### src/rtl/uart_peripheral.sv
// 8N1 UART endpoint for the peripheral hub: one transmitter, one receiver, shared baud divider.
// Latency: tx goes low the cycle after a send_tx rising edge; ready rises one cycle after the stop-bit sample.
// Backpressure: send_tx edges seen while busy are dropped; an unread byte is overwritten on overrun.
module uart_peripheral #(
    parameter int CLKS_PER_BIT = 5208,
    parameter int DATA_BITS    = 8
) (
    input  logic       clk,
    input  logic       reset,
    input  logic       send_tx,
    input  logic [7:0] tx_data,
    input  logic       clear_ready,
    input  logic       rx,
    output logic       tx,
    output logic [7:0] rx_data,
    output logic       busy,
    output logic       ready
);

    localparam int CW = $clog2(CLKS_PER_BIT);
    localparam logic [CW-1:0] BIT_LAST  = CW'(CLKS_PER_BIT - 1);
    localparam logic [CW-1:0] HALF_LAST = CW'(CLKS_PER_BIT / 2 - 1);
    localparam logic [2:0]    IDX_LAST  = 3'(DATA_BITS - 1);

    typedef enum logic [1:0] {IDLE, START, DATA, STOP} state_t;

    state_t          tx_state;
    logic [CW-1:0]   tx_cnt;
    logic [2:0]      tx_idx;
    logic [7:0]      tx_shift;
    logic            send_prev;

    always_ff @(posedge clk or posedge reset) begin
        if (reset) begin
            tx_state  <= IDLE;
            tx_cnt    <= '0;
            tx_idx    <= '0;
            tx_shift  <= '0;
            send_prev <= 1'b0;
            tx        <= 1'b1;
            busy      <= 1'b0;
        end else begin
            send_prev <= send_tx;
            case (tx_state)
                IDLE: begin
                    if (send_tx && !send_prev) begin
                        tx_shift <= tx_data;
                        tx_cnt   <= '0;
                        tx       <= 1'b0;
                        busy     <= 1'b1;
                        tx_state <= START;
                    end
                end
                START: begin
                    if (tx_cnt == BIT_LAST) begin
                        tx_cnt   <= '0;
                        tx_idx   <= '0;
                        tx       <= tx_shift[0];
                        tx_state <= DATA;
                    end else begin
                        tx_cnt <= tx_cnt + 1'b1;
                    end
                end
                DATA: begin
                    if (tx_cnt == BIT_LAST) begin
                        tx_cnt <= '0;
                        if (tx_idx == IDX_LAST) begin
                            tx       <= 1'b1;
                            tx_state <= STOP;
                        end else begin
                            // Present the next bit while shifting so tx stays a pure register.
                            tx_idx   <= tx_idx + 1'b1;
                            tx_shift <= {1'b0, tx_shift[7:1]};
                            tx       <= tx_shift[1];
                        end
                    end else begin
                        tx_cnt <= tx_cnt + 1'b1;
                    end
                end
                STOP: begin
                    if (tx_cnt == BIT_LAST) begin
                        tx_cnt   <= '0;
                        busy     <= 1'b0;
                        tx_state <= IDLE;
                    end else begin
                        tx_cnt <= tx_cnt + 1'b1;
                    end
                end
                default: tx_state <= IDLE;
            endcase
        end
    end

    logic rx_s1;
    logic rx_s2;

    always_ff @(posedge clk or posedge reset) begin
        if (reset) begin
            rx_s1 <= 1'b1;
            rx_s2 <= 1'b1;
        end else begin
            rx_s1 <= rx;
            rx_s2 <= rx_s1;
        end
    end

    state_t          rx_state;
    logic [CW-1:0]   rx_cnt;
    logic [2:0]      rx_idx;
    logic [7:0]      rx_shift;
    logic            rx_wait_high;

    always_ff @(posedge clk or posedge reset) begin
        if (reset) begin
            rx_state     <= IDLE;
            rx_cnt       <= '0;
            rx_idx       <= '0;
            rx_shift     <= '0;
            rx_wait_high <= 1'b0;
            rx_data      <= '0;
            ready        <= 1'b0;
        end else begin
            if (clear_ready) begin
                ready <= 1'b0;
            end
            case (rx_state)
                IDLE: begin
                    // After a framing error the line must go idle before a new start bit counts.
                    if (rx_wait_high) begin
                        if (rx_s2) begin
                            rx_wait_high <= 1'b0;
                        end
                    end else if (!rx_s2) begin
                        rx_cnt   <= '0;
                        rx_state <= START;
                    end
                end
                START: begin
                    if (rx_cnt == HALF_LAST) begin
                        rx_cnt   <= '0;
                        rx_idx   <= '0;
                        rx_state <= rx_s2 ? IDLE : DATA;
                    end else begin
                        rx_cnt <= rx_cnt + 1'b1;
                    end
                end
                DATA: begin
                    if (rx_cnt == BIT_LAST) begin
                        rx_cnt   <= '0;
                        rx_shift <= {rx_s2, rx_shift[7:1]};
                        if (rx_idx == IDX_LAST) begin
                            rx_state <= STOP;
                        end else begin
                            rx_idx <= rx_idx + 1'b1;
                        end
                    end else begin
                        rx_cnt <= rx_cnt + 1'b1;
                    end
                end
                STOP: begin
                    if (rx_cnt == BIT_LAST) begin
                        rx_cnt   <= '0;
                        rx_state <= IDLE;
                        // A completed byte overrides a same-cycle clear.
                        if (rx_s2) begin
                            rx_data <= rx_shift;
                            ready   <= 1'b1;
                        end else begin
                            rx_wait_high <= 1'b1;
                        end
                    end else begin
                        rx_cnt <= rx_cnt + 1'b1;
                    end
                end
                default: rx_state <= IDLE;
            endcase
        end
    end

endmodule

### config.mk
export PLATFORM = asap7
export DESIGN_NAME = uart_peripheral
export DESIGN_NICKNAME = d
export VERILOG_FILES = /design/src/rtl/uart_peripheral.sv
export SDC_FILE = /design/constraint.sdc
export NUM_CORES = 1
export LEC_CHECK = 0
export ABC_AREA = 0
export BUFFER_PORTS_ARGS = -buffer_cell BUFx2_ASAP7_75t_R
export CAP_MARGIN = 10
export CORE_AREA = 1.2 1.2 9.4 12.9
export CORNER = WC
export DETAILED_ROUTE_END_ITERATION = 12
export DIE_AREA = 0 0 10.6 14.1
export GPL_ROUTABILITY_DRIVEN = 0
export PLACE_DENSITY = 0.77
export SYNTH_ARGS = -nofsm -noshare
export SYNTH_HDL_FRONTEND = slang
export SYNTH_SLANG_ARGS = --single-unit
### constraint.sdc
# times in ps, capacitances in fF
create_clock -name clk -period 920 [get_ports clk]
set_input_delay 46 -clock clk [delete_from_list [all_inputs] [get_ports clk]]
set_output_delay 46 -clock clk [all_outputs]
set_load 10 [all_outputs]
==> impl_results.md, run 1 <==
- Status: completed
- Routed length per placed instance: 1.58 microns
- Arrival @ worst endpoint: 593 ps
- Drt drc: 0
- Slew HR: 0.403
- CP Buf/Inv Count: 0
- Crit-path slowest cell: DFFASRHQNx1
- CTS clk-pin slew, worst paths: 33 ps
- CTS tree: built
- Setup Fix Bufs, Post-CTS: 0
- WS Path Type: reg -> reg
- Final layout net count: 461
- Max frequency: 1880 MHz
- Synth top area cells: DFFASRHQNx1, AOI21x1, AND2x2, AND3x1, INVx1
- GRT overflow: 0
- Post-synth top area cell: DFFASRHQNx1
- Distinct cell type count after synthesis: 38
- Post-Place Worst Slack: 395 ps
- Non-Filler Instances: 536
- Most common cell in the netlist: DFFASRHQNx1
- Clk sinks: 67
- R2r worst-path depth: 5
- Chip Width: 10.6 microns
- Later-pin clock latency in the skew report: 90 ps
- Die H: 14.1 microns
- Leak: 620 nW
- Pwr dens: 2800 nW/um^2
- Critical path required time: 982 ps
- Multi-input gate area: 24.2 sq um
- Total CTS buffers: 9
- Critical Path Source Type: flop
- Pin count of the biggest net entering global routing: 42
- Final hold viol count: 0
- Worst Hold Depth: 4
- Crit-path max FO: 14
- Sequential fraction of the synthesis area: 0.478
- Longest Clk Path Bufs: 2
- Worst Skew: 6.81 ps
- DR pass1 iterations: 4
- Worst Hold Slack: 3.71 ps
- Worst-margin pin slew: 191 ps
- M4 Use GR: 0.0210
- Reg-to-Reg End: tx_cnt[12]
- Crit share post-route: 0.577
- Setup crit start: tx_state[0]
- RSZ-0062 raised after global routing: no
- CP Capture Type: flop
- Hold Crit Class: in -> reg
- Ys async rst share: 1.00
- Die ar.: 149 sq um
- Post-DP HPWL: 609 microns
- Final Max Tran Viols: 0
- Area growth, synth to finish: 14.6%
- PnR worst setup slack: 389 ps
- Clk root buf: BUFx4
- Most instantiated cells after synthesis: DFFASRHQNx1, INVx1, AOI21x1
- Routed wire length: 847 microns
- Final min period: 531 ps
- Global-route total usage across every layer: 0.0733
- Sum of negative setup slack: 0 ps
- Yosys warning count: 1
- IO buf count: 23
- CTS HTree Levels: 3
- M3 Use GR: 0.153
- Via count of the first global-routing pass: 3237
- Layout filler cell count: 519
- Post-DRT Antenna Nets: 0
- Worst path depth: 5
- First-pass GRT wire length: 1430 microns
- Register area: 25.4 sq um
- Synth Register Bits: 67
- Initial core utilization: 0.575
- Vias: 3475
- Placed insts: 512
- Worst path max stage delay: 141 ps
- Most Crowded Layer GR: M2
- Top delay family on crit path: simple AND/OR/NAND/NOR gates
- Crit path capture: tx_cnt[12]
- VDD IR max: 1.31 mV
- Mapped cell area: 53.2 sq um
- Synth Flop Type: DFFASRHQNx1
- Crit path cell chain: NAND2x1 > AOI21x1 > OR4x1 > XOR2x2 > AND2x2
- Critical R2R Launch: tx_state[0]
- FP Rows: 42
- Reg2Reg Setup Slack: 389 ps
- Mapped Cells: 357
- Grt M2 use: 0.161
- Core ar.: 92.5 sq um
- ANT cells: 0
- Synth top area share: 0.478
- Final setup violation count: 0
- Average size of a mapped cell: 0.149 sq um
- Via/cell ratio: 6.48
- Top Ports: 24
- Max_cap viols: 0
- DR iter-0 viols: 58
- Total Power: 171 uW
- Share of cells above drive strength 1: 0.250
[where the power goes]
group / internal, mW / switching (mW)
Combinational: 0.0219 / 0.0274
Clock: 0.0248 / 0.0235
Sequential: 0.0620 / 0.0106
Total: 0.109 / 0.0614
[layer usage]
| layer | routed length, microns | up-vias |
|---|---|---|
| M6 | 0 | 0 |
| M1 | - | 1342 |
| M5 | 20 | 0 |
| M4 | 66 | 18 |
| M3 | 449 | 154 |
| M2 | 311 | 1961 |
| M7 | 0 | - |
[layout by cell type, fill, tap and decap left out, types with 3 or more instances in the layout]
cell type    Yosys  routed
OR4x1           10      10
BUFx4            0       9
DFFASRHQNx1     67      67
OAI21x1         14      14
NOR2x1          13      13
XOR2x2           3       3
AND3x1          24      24
AO21x1          20      20
INVx1           41      40
AOI21x1         28      28
AO32x1           3       3
NAND2x1         14      14
XNOR2x2          6       6
OA21x2          10      10
OR2x2            5       5
OR3x1           20      20
OA31x2           5       5
OAI22x1          3       3
TIEHIx1          1      67
OR5x1            6       6
INVx3            0       3
BUFx2           10      33
AND2x2          27      27
[sequential cells by signal, indices dropped and copies added (netlist names)]
name / flops
busy: 1
ready: 1
rx_cnt: 13
rx_data: 8
rx_idx: 3
rx_s1: 1
rx_s2: 1
rx_shift: 8
rx_state: 2
rx_wait_high: 1
send_prev: 1
tx: 1
tx_cnt: 13
tx_idx: 3
tx_shift: 8
tx_state: 2
[worst min-delay path: stages]
cell and delay [ps]:
BUFx2 23, BUFx2 26, INVx1 12, OAI22x1 12
[cells by family (layout without fill, tap and decap cells)]
family	count (synthesis)	in the layout	share of synthesized area
other	1	67	0.000822
XOR/XNOR	9	9	0.0271
AO/OA/AOI/OAI	92	92	0.205
buffers and inverters	60	89	0.0661
AND/OR/NAND/NOR	128	128	0.223
flip-flops	67	67	0.478
[through the flow]
stage / instance area [sq um] / utilization
2_1_floorplan: 56.1 / -
3_3_place_gp: 58.6 / 0.634
3_5_place_dp: 58.6 / 0.634
4_1_cts: 60.8 / 0.658
5_1_grt: 61.0 / 0.659
6_report: 61.0 / 0.659
[area by class of cell]
cell class | instances | area share
Sequential cell | 67 | 0.417
Multi-Input combinational cell | 229 | 0.397
Tie cell | 67 | 0.0481
Tap cell | 84 | 0.0402
Timing Repair Buffer | 33 | 0.0395
Inverter | 41 | 0.0299
Clock buffer | 12 | 0.0246
Clock inverter | 3 | 0.00383
[timing repair]
| action | in CTS | in global routing |
|---|---|---|
| hold endpoints to repair | 5 | 6 |
| gates resized for setup | 0 | 0 |
| hold buffers | 7 | 2 |
[how the worst min path moves through the flow]
stage	slack (ps)	end	start
after global placement	53	rx_s1	rx
after floorplan	27	rx_s1	rx
after CTS	0.06	rx_shift[0]	reset
after global routing	1	tx_shift[2]	tx_data[2]
final	4	tx_shift[7]	tx_data[7]
after detailed placement	53	rx_s1	rx
(Power assumes the default switching activity.)
==> run 2, diff against run 1 <==
==> config.mk (replaced) <==
export PLATFORM = asap7
export DESIGN_NAME = uart_peripheral
export DESIGN_NICKNAME = d
export VERILOG_FILES = /design/src/rtl/uart_peripheral.sv
export SDC_FILE = /design/constraint.sdc
export NUM_CORES = 1
export LEC_CHECK = 0
export ABC_AREA = 1
export BUFFER_PORTS_ARGS = -buffer_cell BUFx2_ASAP7_75t_R
export CAP_MARGIN = 10
export CORE_AREA = 1.2 1.2 10.1 13.8
export CORNER = WC
export DETAILED_ROUTE_END_ITERATION = 12
export DIE_AREA = 0 0 11.3 15
export GPL_ROUTABILITY_DRIVEN = 0
export PLACE_DENSITY = 0.78
export SYNTH_ARGS = -nofsm -noshare
export SYNTH_HDL_FRONTEND = slang
export SYNTH_SLANG_ARGS = --single-unit
==> constraint.sdc (replaced) <==
# times in ps, capacitances in fF
create_clock -name clk -period 430 [get_ports clk]
set_input_delay 21.5 -clock clk [delete_from_list [all_inputs] [get_ports clk]]
set_output_delay 21.5 -clock clk [all_outputs]
set_load 10 [all_outputs]
==> run 2 against run 1 <==
Net effect: die area is 13% higher; fmax grew 27%; via count up 9.0%; register-to-register slack got worse by 380 ps; sequential power is 27% higher; largest power group is now the clock network; worst setup slack lost 380 ps; non-clock buffer count up 46; highest routed layer unchanged; critical endpoint is now tx_shift[6]; final cell count is 23% higher.
==> impl_results.md, run 2 <==
- Setup crit start: tx_cnt[3]
- Pin count of the biggest net entering global routing: 43 (+2.4%)
- Via count of the first global-routing pass: 3726 (+15%)
- Share of cells above drive strength 1: 0.306 (+0.0562)
- Status: completed
- Later-pin clock latency in the skew report: 91 ps (about the same)
- Area growth, synth to finish: 18.7%
- Routed length per placed instance: 1.40 microns (-11%)
- Core ar.: 110 sq um (+19%)
- Drt drc: 0 (unchanged)
- Via/cell ratio: 5.77 (-11%)
- Worst Skew: 6.97 ps (+0.158 ps)
- Final hold viol count: 0 (unchanged)
- IO buf count: 23 (unchanged)
- Cell area after layout: 71.4 sq um (+17%)
- CTS tree: built
- Worst-margin pin slew: 189 ps (-2.29 ps)
- Die ar.: 170 sq um (+13%)
- Post-DP Area: 67.5 sq um (+15%)
- CP Capture Type: flop
- Initial core utilization: 0.547 (-0.0287)
- Longest Clk Path Bufs: 2 (unchanged)
- Pwr dens: 3080 nW/um^2 (+10%)
- Cell mode on critical path: NOR2x2
- Sequential fraction of the synthesis area: 0.423 (-0.0550)
- Distinct cell type count after synthesis: 38 (unchanged)
- Vias: 3789 (+9.0%)
- Slew HR: 0.410 (+0.00717)
- Largest registers: rx_cnt x13, tx_cnt x13
- Most instantiated cells after synthesis: DFFASRHQNx1, INVx1, NOR2x1
- Total CTS buffers: 9 (unchanged)
- Critical R2R Launch: tx_cnt[3]
- ANT cells: 0 (unchanged)
- Average size of a mapped cell: 0.143 sq um (-4.2%)
- Hold Crit Class: in -> async
- Die H: 15 microns (+6.4%)
- Synth top area share: 0.423 (-0.0550)
- Most common cell in the netlist: DFFASRHQNx1
- Synth top area cells: DFFASRHQNx1, NOR2x1, NAND2x1, INVx1, OAI21x1
- FP Rows: 46 (+9.5%)
- Max_cap viols: 0 (unchanged)
- Post-synth top area cell: DFFASRHQNx1
- Ys async rst share: 1.00 (unchanged)
- Global-route total usage across every layer: 0.0719 (-0.00142)
- Critical path required time: 487 ps (-496 ps)
- Clk root buf: BUFx4
- Final layout net count: 573 (+24%)
- VDD IR max: 1.44 mV (+10%)
- DR iter-0 viols: 60 (+3.4%)
- CTS clk-pin slew, worst paths: 34 ps (+2 ps)
- Crit path cell chain: INVx1 > NOR2x1 > NAND3x1 > NOR2x2 > NOR2x2 > NOR2x2 > BUFx2 > OAI21x1
- Top Ports: 24 (unchanged)
- Chip Width: 11.3 microns (+6.6%)
- Crit share post-route: 0.973 (+0.396)
- Arrival @ worst endpoint: 475 ps (-118 ps)
- Final Max Tran Viols: 0 (unchanged)
- Post-DRT Antenna Nets: 0 (unchanged)
- Leak: 817 nW (+32%)
- Max frequency: 2390 MHz (+27%)
- Commonest non-fill, non-tap cell in the layout: BUFx2
- CTS HTree Levels: 3 (unchanged)
- First-pass GRT wire length: 1610 microns (+13%)
- DR pass1 iterations: 3 (-1)
- Post-DP HPWL: 707 microns (+16%)
- Final setup violation count: 0 (unchanged)
- Crit-path max FO: 15 (+1)
- Worst path max stage delay: 103 ps (-37 ps)
- Routed wire length: 923 microns (+9.0%)
- WS Path Type: reg -> reg
- Yosys warning count: 1 (unchanged)
- Crit-path slowest cell: DFFASRHQNx1
- Critical Path Source Type: flop
- Mapped cell area: 60.1 sq um (+13%)
- Mapped Cells: 421 (+18%)
- Final min period: 418 ps (-112 ps)
- Clk sinks: 67 (unchanged)
- GRT overflow: 0 (unchanged)
- Post-layout util: 0.649 (-0.0104)
- Synth Flop Type: DFFASRHQNx1
- CP Buf/Inv Count: 2 (+2)
- Top delay family on crit path: simple AND/OR/NAND/NOR gates
- Commonest cells after routing, fill and taps aside: BUFx2, DFFASRHQNx1, TIEHIx1
- Synth Register Bits: 67 (unchanged)
- Worst Hold Slack: 1.46 ps (-2.25 ps)
==> run 2: worst paths after layout <==
check | slack (ps) | end | depth (start not counted)
max reg2reg | 12 | tx_shift[6] | 8
max in group asynchronous | 289 | tx_shift[6] | 4
min | 1 | tx_cnt[0] | 3
min reg2reg | 68 | rx_s2 | 1
max | 12 | tx_shift[6] | 8
min in group clk | 7 | rx_s1 | 4
==> run 2: per-stage QoR <==
step	std cells	TNS [ps]	total power, mW	worst slack, ps
2_1_floorplan	487	0	0.102	16.1
3_3_place_gp	616	0	0.104	18.3
3_5_place_dp	616	0	0.104	13.7
4_1_cts	650	0	0.221	10.1
5_1_grt	657	-0.148	0.227	-0.148
6_report	657	0	0.220	11.5
==> run 2: timing repair <==
action / in CTS / in global routing
setup buffers: 0 / 7
endpoints found under the setup margin: 0 / 8
hold buffers: 18 / 0
gates resized for setup: 0 / 1
endpoints found under the hold margin: 48 / 0
==> run 2: logic make-up after synthesis <==
kind of cell / count (synthesis) / synth area share
compound gates: 88 / 0.165
simple gates: 163 / 0.283
other cells: 1 / 0.000728
flops: 67 / 0.423
xor+xnor: 14 / 0.0374
buf+inv: 88 / 0.0919
==> run 2: layout make-up <==
class	instances	area, sq um
fill	587	38.6
multi-input combinational	265	29.2
sequential	67	25.4
timing repair buffer	79	5.82
inverter	71	3.32
tie	67	2.93
tap	92	2.68
clock buffer	14	1.88
clock inverter	2	0.146
==> run 2: metal layers <==
layer,vias up,GRT usage,wire [microns]
M3,129,0.154,508
M7,-,0,0
M1,1526,-,-
M5,0,0.0233,26
M6,0,0,0
M4,25,0.0192,52
M2,2109,0.153,335
==> run 2: tightest hold or removal path, cell delays in order <==
cell and delay (ps):
BUFx2 23, BUFx2 29, INVx3 72
==> run 2: where the power goes <==
group	internal, mW	switching, mW	total [mW]
registers	0.0921	0.000251	0.0924
logic	0.00320	0.00739	0.0112
clock network	0.0658	0.0504	0.116
==> run 3, diff against run 2 <==
--- a/config.mk
+++ b/config.mk
@@ -8,12 +8,12 @@
 export ABC_AREA = 1
 export BUFFER_PORTS_ARGS = -buffer_cell BUFx2_ASAP7_75t_R
 export CAP_MARGIN = 10
-export CORE_AREA = 1.2 1.2 10.1 13.8
+export CORE_AREA = 1 1 9.8 13.4
 export CORNER = WC
 export DETAILED_ROUTE_END_ITERATION = 12
-export DIE_AREA = 0 0 11.3 15
+export DIE_AREA = 0 0 10.8 14.4
 export GPL_ROUTABILITY_DRIVEN = 0
-export PLACE_DENSITY = 0.78
+export PLACE_DENSITY = 0.76
 export SYNTH_ARGS = -nofsm -noshare
 export SYNTH_HDL_FRONTEND = slang
 export SYNTH_SLANG_ARGS = --single-unit
==> constraint.sdc (replaced) <==
# times in ps, capacitances in fF
create_clock -name clk -period 396 [get_ports clk]
set_input_delay 19.8 -clock clk [delete_from_list [all_inputs] [get_ports clk]]
set_output_delay 19.8 -clock clk [all_outputs]
set_load 5 [all_outputs]
==> run 3 against run 2 <==
Net effect: clock-buffer cell count did not move; sequential share of layout area fell by 0.93 points; clock skew fell by 0.83 ps; fmax rose by 7.1%.
==> impl_results.md, run 3 (synthesis results as in run 2) <==
- VDD IR max: 1.23 mV (-15%)
- Initial core utilization: 0.566 (+0.0190)
- Worst path max stage delay: 122 ps (+19 ps)
- Via/cell ratio: 5.71 (-1.1%)
- Die H: 14.4 microns (-4.0%)
- Total CTS buffers: 9 (unchanged)
- Drt drc: 0 (unchanged)
- Placed insts: 631 (+2.4%)
- Vias: 3868 (+2.1%)
- Routed length per placed instance: 1.36 microns (-3.2%)
- Arrival @ worst endpoint: 452 ps (-23 ps)
- Cell mode on critical path: NOR2x1
- Worst Skew: 6.14 ps (-0.829 ps)
- WS Path Type: reg -> reg
- Max_cap viols: 0 (unchanged)
- Pwr dens: 3010 nW/um^2 (-2.1%)
- Crit-path max FO: 5 (-10)
- Area growth, synth to finish: 21.9%
- CTS HTree Levels: 3 (unchanged)
- Hold Crit Class: in -> reg
- Critical Path Source Type: flop
- FP Rows: 45 (-2.2%)
- Slew HR: 0.497 (+0.0865)
- First-pass GRT wire length: 1590 microns (-1.3%)
- Reg2Reg Setup Slack: 5 ps (-6 ps)
- Commonest non-fill, non-tap cell in the layout: BUFx2
- Clk sinks: 67 (unchanged)
- Final setup violation count: 0 (unchanged)
- Commonest cells after routing, fill and taps aside: BUFx2, DFFASRHQNx1, TIEHIx1
- CTS clk-pin slew, worst paths: 30 ps (-4 ps)
- Leak: 881 nW (+7.8%)
- Top Ports: 24 (unchanged)
- Die ar.: 156 sq um (-8.2%)
- Chip Width: 10.8 microns (-4.4%)
- Crit path cell chain: NOR2x1 > NAND2x1 > NOR2x1 > AOI21x1 > INVx1 > NAND2x1 > OAI21x1 > NOR2x1
- R2r worst-path depth: 8 (unchanged)
- Max frequency: 2560 MHz (+7.1%)
- RSZ-0062 raised after global routing: yes
- Routed wire length: 922 microns (-0.11%)
- Final hold viol count: 0 (unchanged)
- CTS tree: built
- Layout filler cell count: 533 (-9.2%)
- Clk root buf: BUFx4
- Worst Hold Depth: 5
- PnR worst setup slack: 5.42 ps (-6.12 ps)
- Post-Place Worst Slack: -2.21 ps (-16.0 ps)
- Longest Clk Path Bufs: 2 (unchanged)
- Critical path required time: 458 ps (-29 ps)
- Total Power: 221 uW (+0.48%)
- Core ar.: 106 sq um (-3.4%)
- Final layout net count: 597 (+4.2%)
- GRT overflow: 0 (unchanged)
- Share of cells above drive strength 1: 0.342 (+0.0356)
- Non-Filler Instances: 678 (+3.2%)
- Sum of negative setup slack: 0 ps (unchanged)
- Pin count of the biggest net entering global routing: 36 (-16%)
- Final min period: 391 ps (-27.9 ps)
- Later-pin clock latency in the skew report: 90 ps (about the same)
- Crit share post-route: 0.986 (+0.0132)
- Worst-margin pin slew: 161 ps (-27.7 ps)
- IO buf count: 23 (unchanged)
- Crit-path slowest cell: DFFASRHQNx1
- Post-DRT Antenna Nets: 0 (unchanged)
- Global-route total usage across every layer: 0.0784 (+0.00658)
- Post-layout util: 0.690 (+0.0406)
- DR pass1 iterations: 3 (unchanged)
- Largest registers: rx_cnt x13, tx_cnt x13
- Status: completed
- Post-DP HPWL: 698 microns (-1.3%)
- Final Max Tran Viols: 0 (unchanged)
- CP Capture Type: flop
- ANT cells: 0 (unchanged)
- DR iter-0 viols: 91 (+52%)
- Via count of the first global-routing pass: 3730 (+0.11%)
## run 3: cell count changes in the layout (fill, tap and decap cells not counted), moves of 2 or more
cell | before | now
BUFx3 | 1 | 5
BUFx6f | 0 | 4
INVx1 | 62 | 59
BUFx2 | 77 | 94
NOR2x2 | 11 | 13
INVx2 | 5 | 8
INVx3 | 5 | 3
BUFx10 | 3 | 0
## run 3: worst paths after layout
| kind | startpoint | to |
|---|---|---|
| setup / recovery | rx_cnt[3] | rx_cnt[10] |
| hold / removal | tx_data[7] | tx_shift[7] |
| setup reg to reg | rx_cnt[3] | rx_cnt[10] |
| hold reg to reg | rx_s1 | rx_s2 |
| max in group asynchronous | reset | tx_shift[1] |
| min in group asynchronous | reset | tx_cnt[11] |
## run 3: layout make-up
type | instances | area (sq um) | area share
Multi-Input combinational cell | 266 | 29.5 | 0.402
Sequential cell | 67 | 25.4 | 0.347
Timing Repair Buffer | 102 | 7.84 | 0.107
Inverter | 71 | 3.37 | 0.0460
Tie cell | 67 | 2.93 | 0.0400
Tap cell | 90 | 2.62 | 0.0358
Clock buffer | 14 | 1.59 | 0.0217
Clock inverter | 1 | 0.0875 | 0.00119
## run 3: metrics by stage
step	cell area, sq um	hold slack, ps
5_1_grt	73.3	3.34
4_1_cts	72.3	5.04
3_5_place_dp	69.0	26.7
2_1_floorplan	63.1	0.943
3_3_place_gp	69.0	26.8
6_report	73.3	7.54
## run 3: report_power, final
part,total (mW),switching [mW],leakage (nW),internal [mW]
combinational,0.0124,0.00803,707,0.00369
sequential,0.100,0.000257,146,0.100
clock,0.108,0.0516,28.1,0.0565
total,0.221,0.0599,881,0.160
## run 3: repair_timing
item	4_1_cts	5_1_grt
setup buffers	1	10
endpoints found under the hold margin	44	0
endpoints found under the setup margin	8	40
hold buffers	19	0
resized for setup	1	9
cloned	1	1
pin swaps	1	8
## run 3: worst max-delay path, delay by kind of cell (launching register included)
kind,cells,cell delay (ps)
compound gates,2,68
buf+inv,1,37
flops,1,122
simple gates,5,136
## run 3: routing by layer
metal  global-route usage  vias to the layer above  routed length [microns]
M7                      0                        -                        0
M6                      0                        0                        0
M5                 0.0239                        0                       21
M4                 0.0203                       24                       55
M3                  0.170                      120                      519
M2                  0.167                     2150                      326
M1                      -                     1574                        -
